`config.mk`:
```
export PLATFORM = asap7
export DESIGN_NAME = trigger_burst_gen
export DESIGN_NICKNAME = d
export VERILOG_FILES = /design/src/rtl/trigger_burst_gen_pkg.sv /design/src/rtl/trigger_burst_gen_sat_counter.sv /design/src/rtl/trigger_burst_gen.sv
export SDC_FILE = /design/constraint.sdc
export NUM_CORES = 1
export LEC_CHECK = 0
export BUFFER_PORTS_ARGS = -buffer_cell BUFx2_ASAP7_75t_R
export CAP_MARGIN = 20
export CORE_MARGIN = 1
export CORE_UTILIZATION = 55
export CORNER = WC
export CTS_CLUSTER_SIZE = 16
export DETAILED_ROUTE_END_ITERATION = 16
export PLACE_DENSITY = 0.78
export SETUP_SLACK_MARGIN = 5.0
export SYNTH_ARGS = -nofsm -noshare
export SYNTH_HDL_FRONTEND = slang
export SYNTH_SLANG_ARGS = --single-unit
```
`constraint.sdc`:
```
# times in ps, capacitances in fF
create_clock -name ipClk -period 1500 [get_ports ipClk]
set_clock_uncertainty 15 [all_clocks]
set_input_delay 450 -clock ipClk [delete_from_list [all_inputs] [get_ports ipClk]]
set_output_delay 450 -clock ipClk [all_outputs]
set_load 1 [all_outputs]
```
`src/rtl/trigger_burst_gen_pkg.sv`:
```
// Shared definitions for the trigger burst generator: FSM state encoding
// and default counter widths.
package trigger_burst_gen_pkg;

   localparam int COUNT_WIDTH_DEF = 32;
   localparam int BURST_WIDTH_DEF = 16;

   typedef enum logic [1:0] {
      IDLE  = 2'd0,
      DELAY = 2'd1,
      HIGH  = 2'd2,
      LOW   = 2'd3
   } state_t;

endpackage

```
`src/rtl/trigger_burst_gen_sat_counter.sv`:
```
// Saturating up-counter with synchronous clear. Holds at all-ones once
// reached; clear has priority over increment.
module trigger_burst_gen_sat_counter #(
   parameter int WIDTH = 16
) (
   input  logic             clk,
   input  logic             clear,
   input  logic             inc,
   output logic [WIDTH-1:0] count
);

   // Count events, sticking at the maximum value.
   always_ff @(posedge clk) begin
      if (clear) begin
         count <= '0;
      end else if (inc && (count != '1)) begin
         count <= count + 1'b1;
      end
   end

endmodule

```
`src/rtl/trigger_burst_gen.sv`:
```
// Trigger-to-burst generator. Each accepted trigger starts a programmable
// delay followed by N pulses of programmable high width and low gap.
// Triggers that arrive while a burst is running are counted as overruns.
module trigger_burst_gen
   import trigger_burst_gen_pkg::*;
#(
   parameter int COUNT_WIDTH = COUNT_WIDTH_DEF,
   parameter int BURST_WIDTH = BURST_WIDTH_DEF
) (
   input  logic                   ipClk,
   input  logic                   ipReset,
   input  logic                   ipTrigger,
   input  logic                   ipEnable,
   input  logic [COUNT_WIDTH-1:0] ipDelay,
   input  logic [COUNT_WIDTH-1:0] ipWidth,
   input  logic [COUNT_WIDTH-1:0] ipGap,
   input  logic [BURST_WIDTH-1:0] ipCount,
   output logic                   opPulse,
   output logic                   opBusy,
   output logic                   opDone,
   output logic [BURST_WIDTH-1:0] opOverrun
);

   localparam logic [COUNT_WIDTH-1:0] CNT_ONE   = COUNT_WIDTH'(1);
   localparam logic [BURST_WIDTH-1:0] BURST_ONE = BURST_WIDTH'(1);

   logic                   rst;
   state_t                 state;
   state_t                 state_next;
   logic [COUNT_WIDTH-1:0] phase_cnt;
   logic [COUNT_WIDTH-1:0] width_q;
   logic [COUNT_WIDTH-1:0] gap_q;
   logic [BURST_WIDTH-1:0] pulse_cnt;
   logic                   done_q;
   logic                   accept;
   logic                   phase_last;
   logic                   last_pulse;
   logic                   overrun_inc;
   logic [BURST_WIDTH-1:0] overrun_count;

   // A trigger starts a burst only when enabled and the burst is non-empty.
   assign accept      = ipTrigger && ipEnable && (ipWidth != '0) && (ipCount != '0);
   assign phase_last  = (phase_cnt == CNT_ONE);
   assign last_pulse  = (pulse_cnt == BURST_ONE);
   assign overrun_inc = ipTrigger && (state != IDLE);

   // Register the external reset once; the registered copy drives all logic.
   always_ff @(posedge ipClk) begin
      rst <= ipReset;
   end

   // State register.
   always_ff @(posedge ipClk) begin
      if (rst) begin
         state <= IDLE;
      end else begin
         state <= state_next;
      end
   end

   // Next-state decode: each timed phase ends when its counter reaches 1.
   always_comb begin
      state_next = state;
      case (state)
         IDLE: begin
            if (accept) begin
               state_next = (ipDelay != '0) ? DELAY : HIGH;
            end
         end
         DELAY: begin
            if (phase_last) begin
               state_next = HIGH;
            end
         end
         HIGH: begin
            if (phase_last) begin
               state_next = last_pulse ? IDLE : LOW;
            end
         end
         LOW: begin
            if (phase_last) begin
               state_next = HIGH;
            end
         end
         default: state_next = IDLE;
      endcase
   end

   // Phase and pulse counters plus latched burst shape; the shape is captured
   // at accept so later input changes cannot disturb a running burst.
   always_ff @(posedge ipClk) begin
      if (rst) begin
         phase_cnt <= '0;
         pulse_cnt <= '0;
         width_q   <= '0;
         gap_q     <= '0;
         done_q    <= 1'b0;
      end else begin
         done_q <= 1'b0;
         case (state)
            IDLE: begin
               if (accept) begin
                  width_q   <= ipWidth;
                  gap_q     <= (ipGap == '0) ? CNT_ONE : ipGap;
                  pulse_cnt <= ipCount;
                  phase_cnt <= (ipDelay != '0) ? ipDelay : ipWidth;
               end
            end
            DELAY: begin
               if (phase_last) begin
                  phase_cnt <= width_q;
               end else begin
                  phase_cnt <= phase_cnt - CNT_ONE;
               end
            end
            HIGH: begin
               if (phase_last) begin
                  pulse_cnt <= pulse_cnt - BURST_ONE;
                  if (last_pulse) begin
                     phase_cnt <= '0;
                     done_q    <= 1'b1;
                  end else begin
                     phase_cnt <= gap_q;
                  end
               end else begin
                  phase_cnt <= phase_cnt - CNT_ONE;
               end
            end
            LOW: begin
               if (phase_last) begin
                  phase_cnt <= width_q;
               end else begin
                  phase_cnt <= phase_cnt - CNT_ONE;
               end
            end
            default: phase_cnt <= '0;
         endcase
      end
   end

   trigger_burst_gen_sat_counter #(
      .WIDTH (BURST_WIDTH)
   ) u_overrun (
      .clk   (ipClk),
      .clear (rst),
      .inc   (overrun_inc),
      .count (overrun_count)
   );

   // Outputs decode from registers only; the registered reset forces them
   // low from the first cycle it is seen, so a mid-burst reset emits no done.
   always_comb begin
      opPulse   = (state == HIGH) && !rst;
      opBusy    = (state != IDLE) && !rst;
      opDone    = done_q && !rst;
      opOverrun = rst ? '0 : overrun_count;
   end

endmodule

```
==> results of run 1 <==
## layout make-up
| class | instances | area (sq um) | share of cell area [%] |
|---|---|---|---|
| timing repair buffer | 144 | 10.6 | 7.71 |
| inverter | 89 | 3.92 | 2.86 |
| clock inverter | 14 | 3.70 | 2.70 |
| multi-input combinational | 654 | 73.4 | 53.5 |
| clock buffer | 18 | 3.81 | 2.77 |
| sequential | 132 | 38.5 | 28.1 |
| tap | 112 | 3.27 | 2.38 |
## cell usage in the layout (no fill, tap or decap), types with 3 or more instances in the layout
cell and count:
XNOR2x2 21, AND4x1 44, OA21x2 28, AO21x1 24, NAND3x1 4, AND2x2 46, OA31x2 16, OAI21x1 4
OAI22x1 4, AO32x1 16, AND3x1 56, AO221x1 16, AO31x2 4, CKINVDCx5p33 3, OR2x2 30, CKINVDCx8 5
AOI21x1 26, XOR2x2 17, INVx1 88, OR3x1 30, NOR3x1 5, OA211x2 75, AOI221x1 15, BUFx10 16
BUFx2 142, OR4x1 30, NAND2x1 75, AO22x1 16, NOR2x1 20, AND5x1 9, OR5x1 17, DFFHQNx1 130
AOI211x1 4
## kinds of logic after synthesis
family          Yosys count  share of synthesized area [%]
flops                   132                           30.2
buf+inv                 231                           12.2
xor+xnor                 38                           4.78
simple gates            367                           27.3
compound gates          249                           25.5
## routing by layer
metal	track usage (%)	part of all wire (%)	vias to the layer above
M1	-	-	3658
M2	29.8	38	5287
M3	22.7	45	890
M4	4.67	14	99
M5	2.69	2.7	0
M6	0	0	0
M7	0	0	-
## path summary, 6_finish.rpt
path                         startpoint                         end  cells after the start
setup / recovery            rst$_DFF_P_                      opDone                      3
hold / removal    gap_q[0]$_SDFFE_PP0P_       gap_q[0]$_SDFFE_PP0P_                      1
setup reg to reg  state[0]$_SDFFE_PP0P_  phase_cnt[19]$_SDFFE_PP0P_                      6
hold reg to reg   gap_q[0]$_SDFFE_PP0P_       gap_q[0]$_SDFFE_PP0P_                      1
## critical path: stages (launching register included)
cell	delay, ps
DFFHQNx3	198
INVx3	170
NOR2x1	63
BUFx2	45
## power groups by stage
| stage | sequential (mW) | combinational, mW | clock (mW) |
|---|---|---|---|
| 3_3_place_gp | 0.0991 | 0.0445 | 0 |
| 6_report | 0.0966 | 0.0457 | 0.0918 |
| 5_1_grt | 0.0969 | 0.0473 | 0.0947 |
| 4_1_cts | 0.0965 | 0.0451 | 0.0915 |
| 3_5_place_dp | 0.0991 | 0.0448 | 0 |
| 2_1_floorplan | 0.0970 | 0.0420 | 0 |
## sequential cells by signal (all words and copies together) (netlist names)
register and flops:
pulse_cnt 16, done_q 1, state 2, gap_q 32, u_overrun.count 16, rst 1, phase_cnt 32, width_q 32
==> key figures, run 1 <==
Outcome
  – Run status: completed

Place
  – Pre-CTS setup slack: 368 ps
  – Placed Cells: 1131
  – GPL Wtd Cong: 0.585
  – Hpwl dp: 2.20 mm
  – Post-DP Area: 130 sq um
  – IO buf count: 134

Clock network
  – Clock Sinks: 132
  – Post-CTS Setup Inserts: 0
  – Root Driver: BUFx4
  – Cts repair resizes: 0
  – Clk Latency, worst-skew pair: 127 ps
  – Hold_buf cts: 0
  – H-tree depth: 4
  – CTS tree: built
  – Worst-case clock buffer depth: 2
  – CTS clk-pin slew, worst paths: 25 ps
  – CTS buffer count: 17

STA
  – Slew HR: 17.6%
  – Fin Hold WS: 74.2 ps
  – Sum Neg Setup Slack: 0 ps
  – Setup slack after layout: 408 ps
  – Final Max Tran Viols: 0
  – Hold Violations, Final: 0
  – Slew of the pin with the lowest slew margin: 264 ps
  – Setup Viol. Count Final: 0
  – Achievable frequency: 0.916 GHz
  – Period minus WS final: 1092 ps
  – Final Cycle Share: 72.8%
  – RSZ-0062 raised after global routing: no

Logic synthesis
  – Synth top cells by count: DFFHQNx1 (132), INVx1 (89), BUFx2 (88), NAND2x1 (75), OA211x2 (75)
  – Most common cell in the netlist: DFFHQNx1
  – Yosys Warn Count: 1
  – Cell taking the most area after synthesis: DFFHQNx1
  – Post-synth top flop: DFFHQNx1
  – Syn_nets: 1133
  – Synthesized area: 127 sq um
  – Distinct cell type count of the synthesized netlist: 35
  – Synthesized area per cell: 0.125 sq um
  – FF+latch count, synth: 132
  – Mapped Cells: 1017
  – Largest cells by area after synthesis: DFFHQNx1 (30%), OA211x2 (6.9%), NAND2x1 (5.1%)
  – Top cell type's share of synthesized area: 30.2%
  – Seq/Total Area, Yosys: 30.2%
  – Ys async rst share: 0%

Critical path
  – Worst EP required: 1035 ps
  – Setup crit start kind: flip-flop
  – Crit Path Class: reg -> out
  – Reg2reg setup slack: 816 ps
  – Arr. time, crit path: 627 ps
  – CP Max Fanout: 64
  – Worst setup EP type: primary output

Floorplan
  – Core area: 229 sq um
  – Io pins: 135
  – Die X: 17.2 um
  – Initial Util: 55.6%
  – Chip Height: 17.2 um
  – Die area: 297 sq um
  – Std-Cell Rows: 56

GRT
  – Global-route usage over all layers: 12.2%
  – Largest net degree at the start of global routing: 77
  – Grt ovf: 0
  – First-pass GRT wire length: 4.65 mm
  – Vias in the first global route: 8832

Power and ir drop
  – Pwr dens: 1710 mW/mm^2
  – Clock share of power: 39.2%
  – Maximum VDD drop: 0.845 mV
  – Pwr Total: 234 uW
  – Net switching power figure: 71.2 uW
  – Internal power: 161 uW
  – Leakage: 1580 nW
  – Sequential power share: 41.3%
  – Comb power frac: 19.5%
  – Switching Fraction: 30.4%

Route
  – Vias/cell: 8.54
  – M3 wire len: 1.39 mm
  – Routed wire length: 3.08 mm
  – M2 wire length: 1.16 mm
  – DR iter-0 viols: 253
  – DRC: 0
  – 1st-pass router iterations: 4
  – Routed length per instance: 2.65 um
  – Post-DRT Antenna Nets: 0
  – DR vias: 9934
  – M4 wire length: 437 um

Layout
  – Post-route insts no fill: 1163
  – Area grow syn2layout: 7.66%
  – Design Area, Final: 137 sq um
  – Fillers: 1164
  – Final core area utilization: 59.8%
  – Nets: 1154
  – Share of cells above drive strength 1: 39.8%
  – Antenna cell count: 0

Hold path
  – Hold Path Class: reg -> reg

Run
  – Max cap viols: 0
Note: power is estimated with default switching activity, not from simulation.
==> run 2, diff against run 1 <==
ABC_AREA = 1   (was not set)
PLACE_DENSITY = 0.77   (was 0.78)
clock period = 1015 ps   (was 1500 ps; I/O delays follow)
==> run 2 against run 1 <==
Power rose by 75%; worst setup slack got worse by 240 ps; first-iteration DRC count is 21% lower; register-to-register slack worse by 530 ps; combinational power rose to 2.7 times the previous value; clock power grew 47%; routed wire length up 1.9%; critical endpoint is now opOverrun[10]; critical path depth did not move; count of clock-buffer cells in the layout unchanged.
==> key figures, run 2 <==
Logic synthesis
  – Ys async rst share: 0%
  – Synth top cells by count: AOI21x1 (223), NOR2x1 (195), NAND2x1 (151), DFFHQNx1 (132), INVx1 (113)
  – Largest cells by area after synthesis: DFFHQNx1 (26%), AOI21x1 (18%), NOR2x1 (12%)
  – Adder-cell share of the synthesized area: 0%
  – Syn_nets: 1373
  – Post-synth top flop: DFFHQNx1
  – Synthesized area: 148 sq um
  – Most common cell in the netlist: AOI21x1
  – Cell taking the most area after synthesis: DFFHQNx1
  – Compound-Gate Fraction of Synth Area: 34.5%
  – Top cell type's share of synthesized area: 26.0%
  – Distinct cell type count of the synthesized netlist: 31
  – Seq/Total Area, Yosys: 26.0%
  – FF+latch count, synth: 132
  – Mapped Cells: 1257
  – Xor/xnor share of the synthesized area: 3.26%
  – Synthesized area per cell: 0.118 sq um
  – Largest family of logic cells by synthesized area: compound AO/OA/AOI/OAI gates
  – Simple-gate area share of the yosys netlist: 29.1%
  – Yosys Warn Count: 1

Critical path
  – CP Capture Point: opOverrun[10]
  – CP delay by family, top: flip-flops
  – Worst R2R Path Depth: 9
  – Reg2reg setup slack: 283 ps
  – Crit Path Class: reg -> out
  – CP Max Fanout: 39
  – R2r startpoint: state[0]$_SDFFE_PP0P_
  – Worst setup EP type: primary output
  – Crit path launch: rst$_DFF_P_
  – CP max stage cell: DFFHQNx3
  – Critical Path Stages: 3
  – CP max stage delay: 181 ps
  – R2R Path End: phase_cnt[16]$_SDFFE_PP0P_
  – Arr. time, crit path: 526 ps
  – Setup crit start kind: flip-flop
  – Worst EP required: 696 ps
  – CP cell instances: INVx4, NOR2x1, BUFx2
  – WP buf/inv: 2

STA
  – Slew HR: 12.1%
  – Achievable frequency: 1.18 GHz
  – Fin Hold WS: 62.7 ps
  – Setup Viol. Count Final: 0
  – Sum Neg Setup Slack: 0 ps
  – Final Cycle Share: 83.3%
  – Final Max Tran Viols: 0
  – Slew of the pin with the lowest slew margin: 281 ps
  – RSZ-0062 raised after global routing: no
  – Setup slack after layout: 169 ps
  – Period minus WS final: 846 ps
  – Hold Violations, Final: 0

Route
  – Routed length per instance: 2.10 um
  – 1st-pass router iterations: 4
  – Vias/cell: 7.28
  – Post-DRT Antenna Nets: 0
  – DRC: 0
  – M3 wire len: 1.44 mm
  – Max Used Layer: M5
  – DR vias: 10900
  – DR iter-0 viols: 200
  – Routed wire length: 3.14 mm
  – M4 wire length: 325 um
  – M2 wire length: 1.26 mm

Floorplan
  – Io pins: 135
  – Core area: 265 sq um
  – Die area: 338 sq um
  – Initial Util: 55.8%
  – Chip Height: 18.4 um
  – Std-Cell Rows: 60
  – Die X: 18.4 um

Layout
  – Final core area utilization: 62.3%
  – Most common cell after layout, fill and taps aside: AOI21x1
  – Antenna cell count: 0
  – Area grow syn2layout: 11.7%
  – Share of cells above drive strength 1: 24.6%
  – Nets: 1475
  – Most frequent cells in the layout: AOI21x1 (223), NOR2x1 (195), NAND2x1 (151)
  – Largest registers: gap_q: 32 flops, phase_cnt: 32 flops, width_q: 32 flops

Clock network
  – Root Driver: BUFx4
  – Post-CTS Setup Inserts: 0
  – H-tree depth: 4
  – CTS buffer count: 17
  – Worst-case clock buffer depth: 2
  – Hold_buf cts: 0
  – CTS clk-pin slew, worst paths: 25 ps
  – Clock Sinks: 132
  – CTS tree: built
  – Cts repair resizes: 0
  – Clk Latency, worst-skew pair: 127 ps

Place
  – IO buf count: 134
  – Pre-CTS setup slack: 230 ps
  – Hpwl dp: 2.39 mm
  – GPL Wtd Cong: 0.597

GRT
  – Grt ovf: 0
  – Global-route usage over all layers: 11.3%
  – Vias in the first global route: 10300
  – Largest net degree at the start of global routing: 63
  – First-pass GRT wire length: 4.99 mm

Power and ir drop
  – Switching Fraction: 36.9%
  – Leakage: 1840 nW
  – Pwr dens: 2470 mW/mm^2
  – Sequential power share: 36.1%
  – Comb power frac: 30.7%
  – Net switching power figure: 151 uW
  – Clock share of power: 33.2%
  – Internal power: 256 uW
  – Maximum VDD drop: 1.30 mV

Hold path
  – Hold Path Class: reg -> reg
  – Worst hold path startpoint: width_q[29]$_SDFFE_PP0P_

Run
  – Max cap viols: 0

Outcome
  – Run status: completed
-- run 2: cell count changes after synthesis, sizes merged, moves of 72 or more --
| cell | change |
|---|---|
| AOI21 | +197 |
| OA211 | -75 |
| OAI21 | +92 |
| BUF | -72 |
| NOR2 | +176 |
| NAND2 | +84 |
-- run 2: kinds of logic (layout without fill, tap and decap cells) --
| logic type | count (synthesis) | in the layout |
|---|---|---|
| DFF | 132 | 132 |
| and+or+nand+nor | 460 | 460 |
| xor gates and xnor gates | 30 | 30 |
| AOI/OAI and AO/OA | 451 | 451 |
| buffers and inverters | 184 | 299 |
-- run 2: power by group through the flow --
| stage | Clock (mW) | Sequential (mW) | Combinational [mW] |
|---|---|---|---|
| 6_report | 0.135 | 0.148 | 0.125 |
| 5_1_grt | 0.141 | 0.148 | 0.132 |
| 4_1_cts | 0.136 | 0.148 | 0.125 |
| 3_5_place_dp | 0 | 0.151 | 0.124 |
| 3_3_place_gp | 0 | 0.151 | 0.123 |
| 2_1_floorplan | 0 | 0.149 | 0.107 |
-- run 2: area by class of cell --
type,instances,area [sq um]
Sequential cell,132,38.5
Tap cell,120,3.50
Inverter,114,5.06
Timing Repair Buffer,153,11.4
Fill cell,1454,100
Clock inverter,14,3.98
Multi-Input combinational cell,941,98.8
Clock buffer,18,3.81
-- run 2: per-layer routing --
layer	global-route usage (%)	vias to the layer above
M1	-	4343
M2	28.1	5819
M3	21.4	598
M4	2.63	96
M5	3.09	0
M6	0	0
M7	0	-
-- run 2: worst min-delay path by stage --
stage,endpoint,slack [ps],depth (start not counted)
6_report,width_q[29]$_SDFFE_PP0P_,63,1
5_1_grt,width_q[30]$_SDFFE_PP0P_,66,1
4_1_cts,width_q[29]$_SDFFE_PP0P_,63,1
3_5_place_dp,width_q[29]$_SDFFE_PP0P_,63,1
3_3_place_gp,width_q[30]$_SDFFE_PP0P_,62,1
2_1_floorplan,width_q[29]$_SDFFE_PP0P_,60,1
-- run 2: through the flow --
step | total power [mW] | std cells | area (sq um)
2_1_floorplan | 0.256 | 1257 | 148
3_3_place_gp | 0.275 | 1460 | 157
3_5_place_dp | 0.276 | 1460 | 157
4_1_cts | 0.409 | 1492 | 165
5_1_grt | 0.421 | 1492 | 165
6_report | 0.408 | 1492 | 165
==> run 3, diff against run 2 <==
clock period = 816 ps   (was 1015 ps; I/O delays follow)
==> run 3 against run 2 <==
Flip-flop and latch count stayed put; largest cell class unchanged; critical path depth stayed put; final area is 0.28% lower; largest power group is now the clock network; die area stayed put; cell count is 0.20% higher.
==> key figures, run 3 (synthesized netlist as in run 2, its figures left out) <==
GRT
  – First-pass GRT wire length: 5.02 mm
  – Grt ovf: 0
  – Largest net degree at the start of global routing: 52
  – Vias in the first global route: 10300
  – Global-route usage over all layers: 11.4%

Power and ir drop
  – Leakage: 1860 nW
  – Internal power: 341 uW
  – Net switching power figure: 181 uW
  – Clock share of power: 35.2%
  – Maximum VDD drop: 1.69 mV
  – Switching Fraction: 34.6%
  – Pwr dens: 3180 mW/mm^2
  – Comb power frac: 29.8%
  – Sequential power share: 35.0%

Clock network
  – Cts repair resizes: 0
  – CTS tree: built
  – Clk Latency, worst-skew pair: 125 ps
  – Root Driver: BUFx4
  – Worst-case clock buffer depth: 2
  – Post-CTS Setup Inserts: 0
  – Clock Sinks: 132
  – CTS buffer count: 17
  – Hold_buf cts: 0
  – H-tree depth: 4
  – CTS clk-pin slew, worst paths: 24 ps

STA
  – Slew of the pin with the lowest slew margin: 263 ps
  – Final Max Tran Viols: 0
  – RSZ-0062 raised after global routing: no
  – Slew HR: 17.8%
  – Period minus WS final: 735 ps
  – Achievable frequency: 1.36 GHz
  – Final Cycle Share: 90.1%
  – Sum Neg Setup Slack: 0 ps
  – Fin Hold WS: 68.3 ps
  – Setup Viol. Count Final: 0
  – Hold Violations, Final: 0

Floorplan
  – Core area: 265 sq um
  – Std-Cell Rows: 60
  – Die area: 338 sq um
  – Die X: 18.4 um
  – Chip Height: 18.4 um
  – Io pins: 135
  – Initial Util: 55.8%

Place
  – GPL Wtd Cong: 0.591
  – Hpwl dp: 2.42 mm
  – IO buf count: 134
  – Post-DP Area: 158 sq um

Route
  – M3 wire len: 1.48 mm
  – Post-DRT Antenna Nets: 0
  – Routed length per instance: 2.12 um
  – DRC: 0
  – M4 wire length: 346 um
  – M2 wire length: 1.24 mm
  – 1st-pass router iterations: 4
  – DR vias: 11000
  – DR iter-0 viols: 162
  – Vias/cell: 7.35
  – Routed wire length: 3.17 mm

Critical path
  – R2R Path End: phase_cnt[7]$_SDFFE_PP0P_
  – Crit path launch: rst$_DFF_P_
  – CP Capture Point: opOverrun[7]
  – Crit Path Class: reg -> out
  – Worst setup EP type: primary output
  – R2r startpoint: state[0]$_SDFFE_PP0P_
  – Setup crit start kind: flip-flop
  – Arr. time, crit path: 476 ps
  – Worst EP required: 556 ps
  – Worst R2R Path Depth: 9
  – CP Max Fanout: 32
  – Reg2reg setup slack: 136 ps

Layout
  – Share of cells above drive strength 1: 24.8%
  – Antenna cell count: 0
  – Largest registers: gap_q: 32 flops, phase_cnt: 32 flops, width_q: 32 flops
  – Nets: 1478
  – Area grow syn2layout: 11.3%
  – Most frequent cells in the layout: AOI21x1 (223), NOR2x1 (195), NAND2x1 (151)
  – Design Area, Final: 165 sq um
  – Most common cell after layout, fill and taps aside: AOI21x1

Hold path
  – Hold Path Class: reg -> reg

Run
  – Max cap viols: 0

Outcome
  – Run status: completed
## run 3: changes by cell type in the layout (fill, tap and decap cells not counted), sizes merged
cell	delta
INV	+3
CKINVDC	-7
BUF	+7
## run 3: power by group through the flow
stage | clock, mW | sequential, mW | combinational [mW]
3_3_place_gp | 0 | 0.188 | 0.153
4_1_cts | 0.185 | 0.183 | 0.156
6_report | 0.184 | 0.183 | 0.156
3_5_place_dp | 0 | 0.188 | 0.155
2_1_floorplan | 0 | 0.186 | 0.133
5_1_grt | 0.190 | 0.184 | 0.164
## run 3: worst max-delay path, cell delays in order (launching register included)
cell      delay [ps]
DFFHQNx3         164
INVx4             99
NOR2x1            36
BUFx2             38
## run 3: through the flow
step	utilization (%)	setup WS (ps)	power [mW]	instances
after floorplan	-	192	0.319	1257
after global placement	59.4	139	0.341	1463
after detailed placement	59.4	131	0.343	1463
after CTS	62.1	76.0	0.524	1495
after global routing	62.1	60.7	0.538	1495
final	62.1	80.7	0.524	1495
## run 3: worst min-delay path by stage
stage / slack (ps) / depth (start not counted) / start / to
2_1_floorplan: 60 / 1 / width_q[29]$_SDFFE_PP0P_ / width_q[29]$_SDFFE_PP0P_
3_3_place_gp: 66 / 1 / width_q[29]$_SDFFE_PP0P_ / width_q[29]$_SDFFE_PP0P_
3_5_place_dp: 67 / 1 / width_q[30]$_SDFFE_PP0P_ / width_q[30]$_SDFFE_PP0P_
4_1_cts: 68 / 1 / width_q[30]$_SDFFE_PP0P_ / width_q[30]$_SDFFE_PP0P_
5_1_grt: 71 / 1 / width_q[30]$_SDFFE_PP0P_ / width_q[30]$_SDFFE_PP0P_
6_report: 68 / 1 / width_q[30]$_SDFFE_PP0P_ / width_q[30]$_SDFFE_PP0P_
## run 3: cell type report
class	instances	area, sq um
well taps	120	3.50
inverters	114	5.06
clock inverters	10	1.97
clock buffers	22	5.09
multi-input cells	941	98.8
fillers	1465	101
repair buffers	156	11.6
flip-flops and latches	132	38.5
## run 3: routing by layer
layer  up-vias  part of all wire (%)  GRT usage, %
M1        4349                     -             -
M2        5929                    39          28.1
M3         627                    47          21.7
M4          88                    11          2.92
M5           0                   2.9          2.78
M6           0                     0             0
M7           -                     0             0
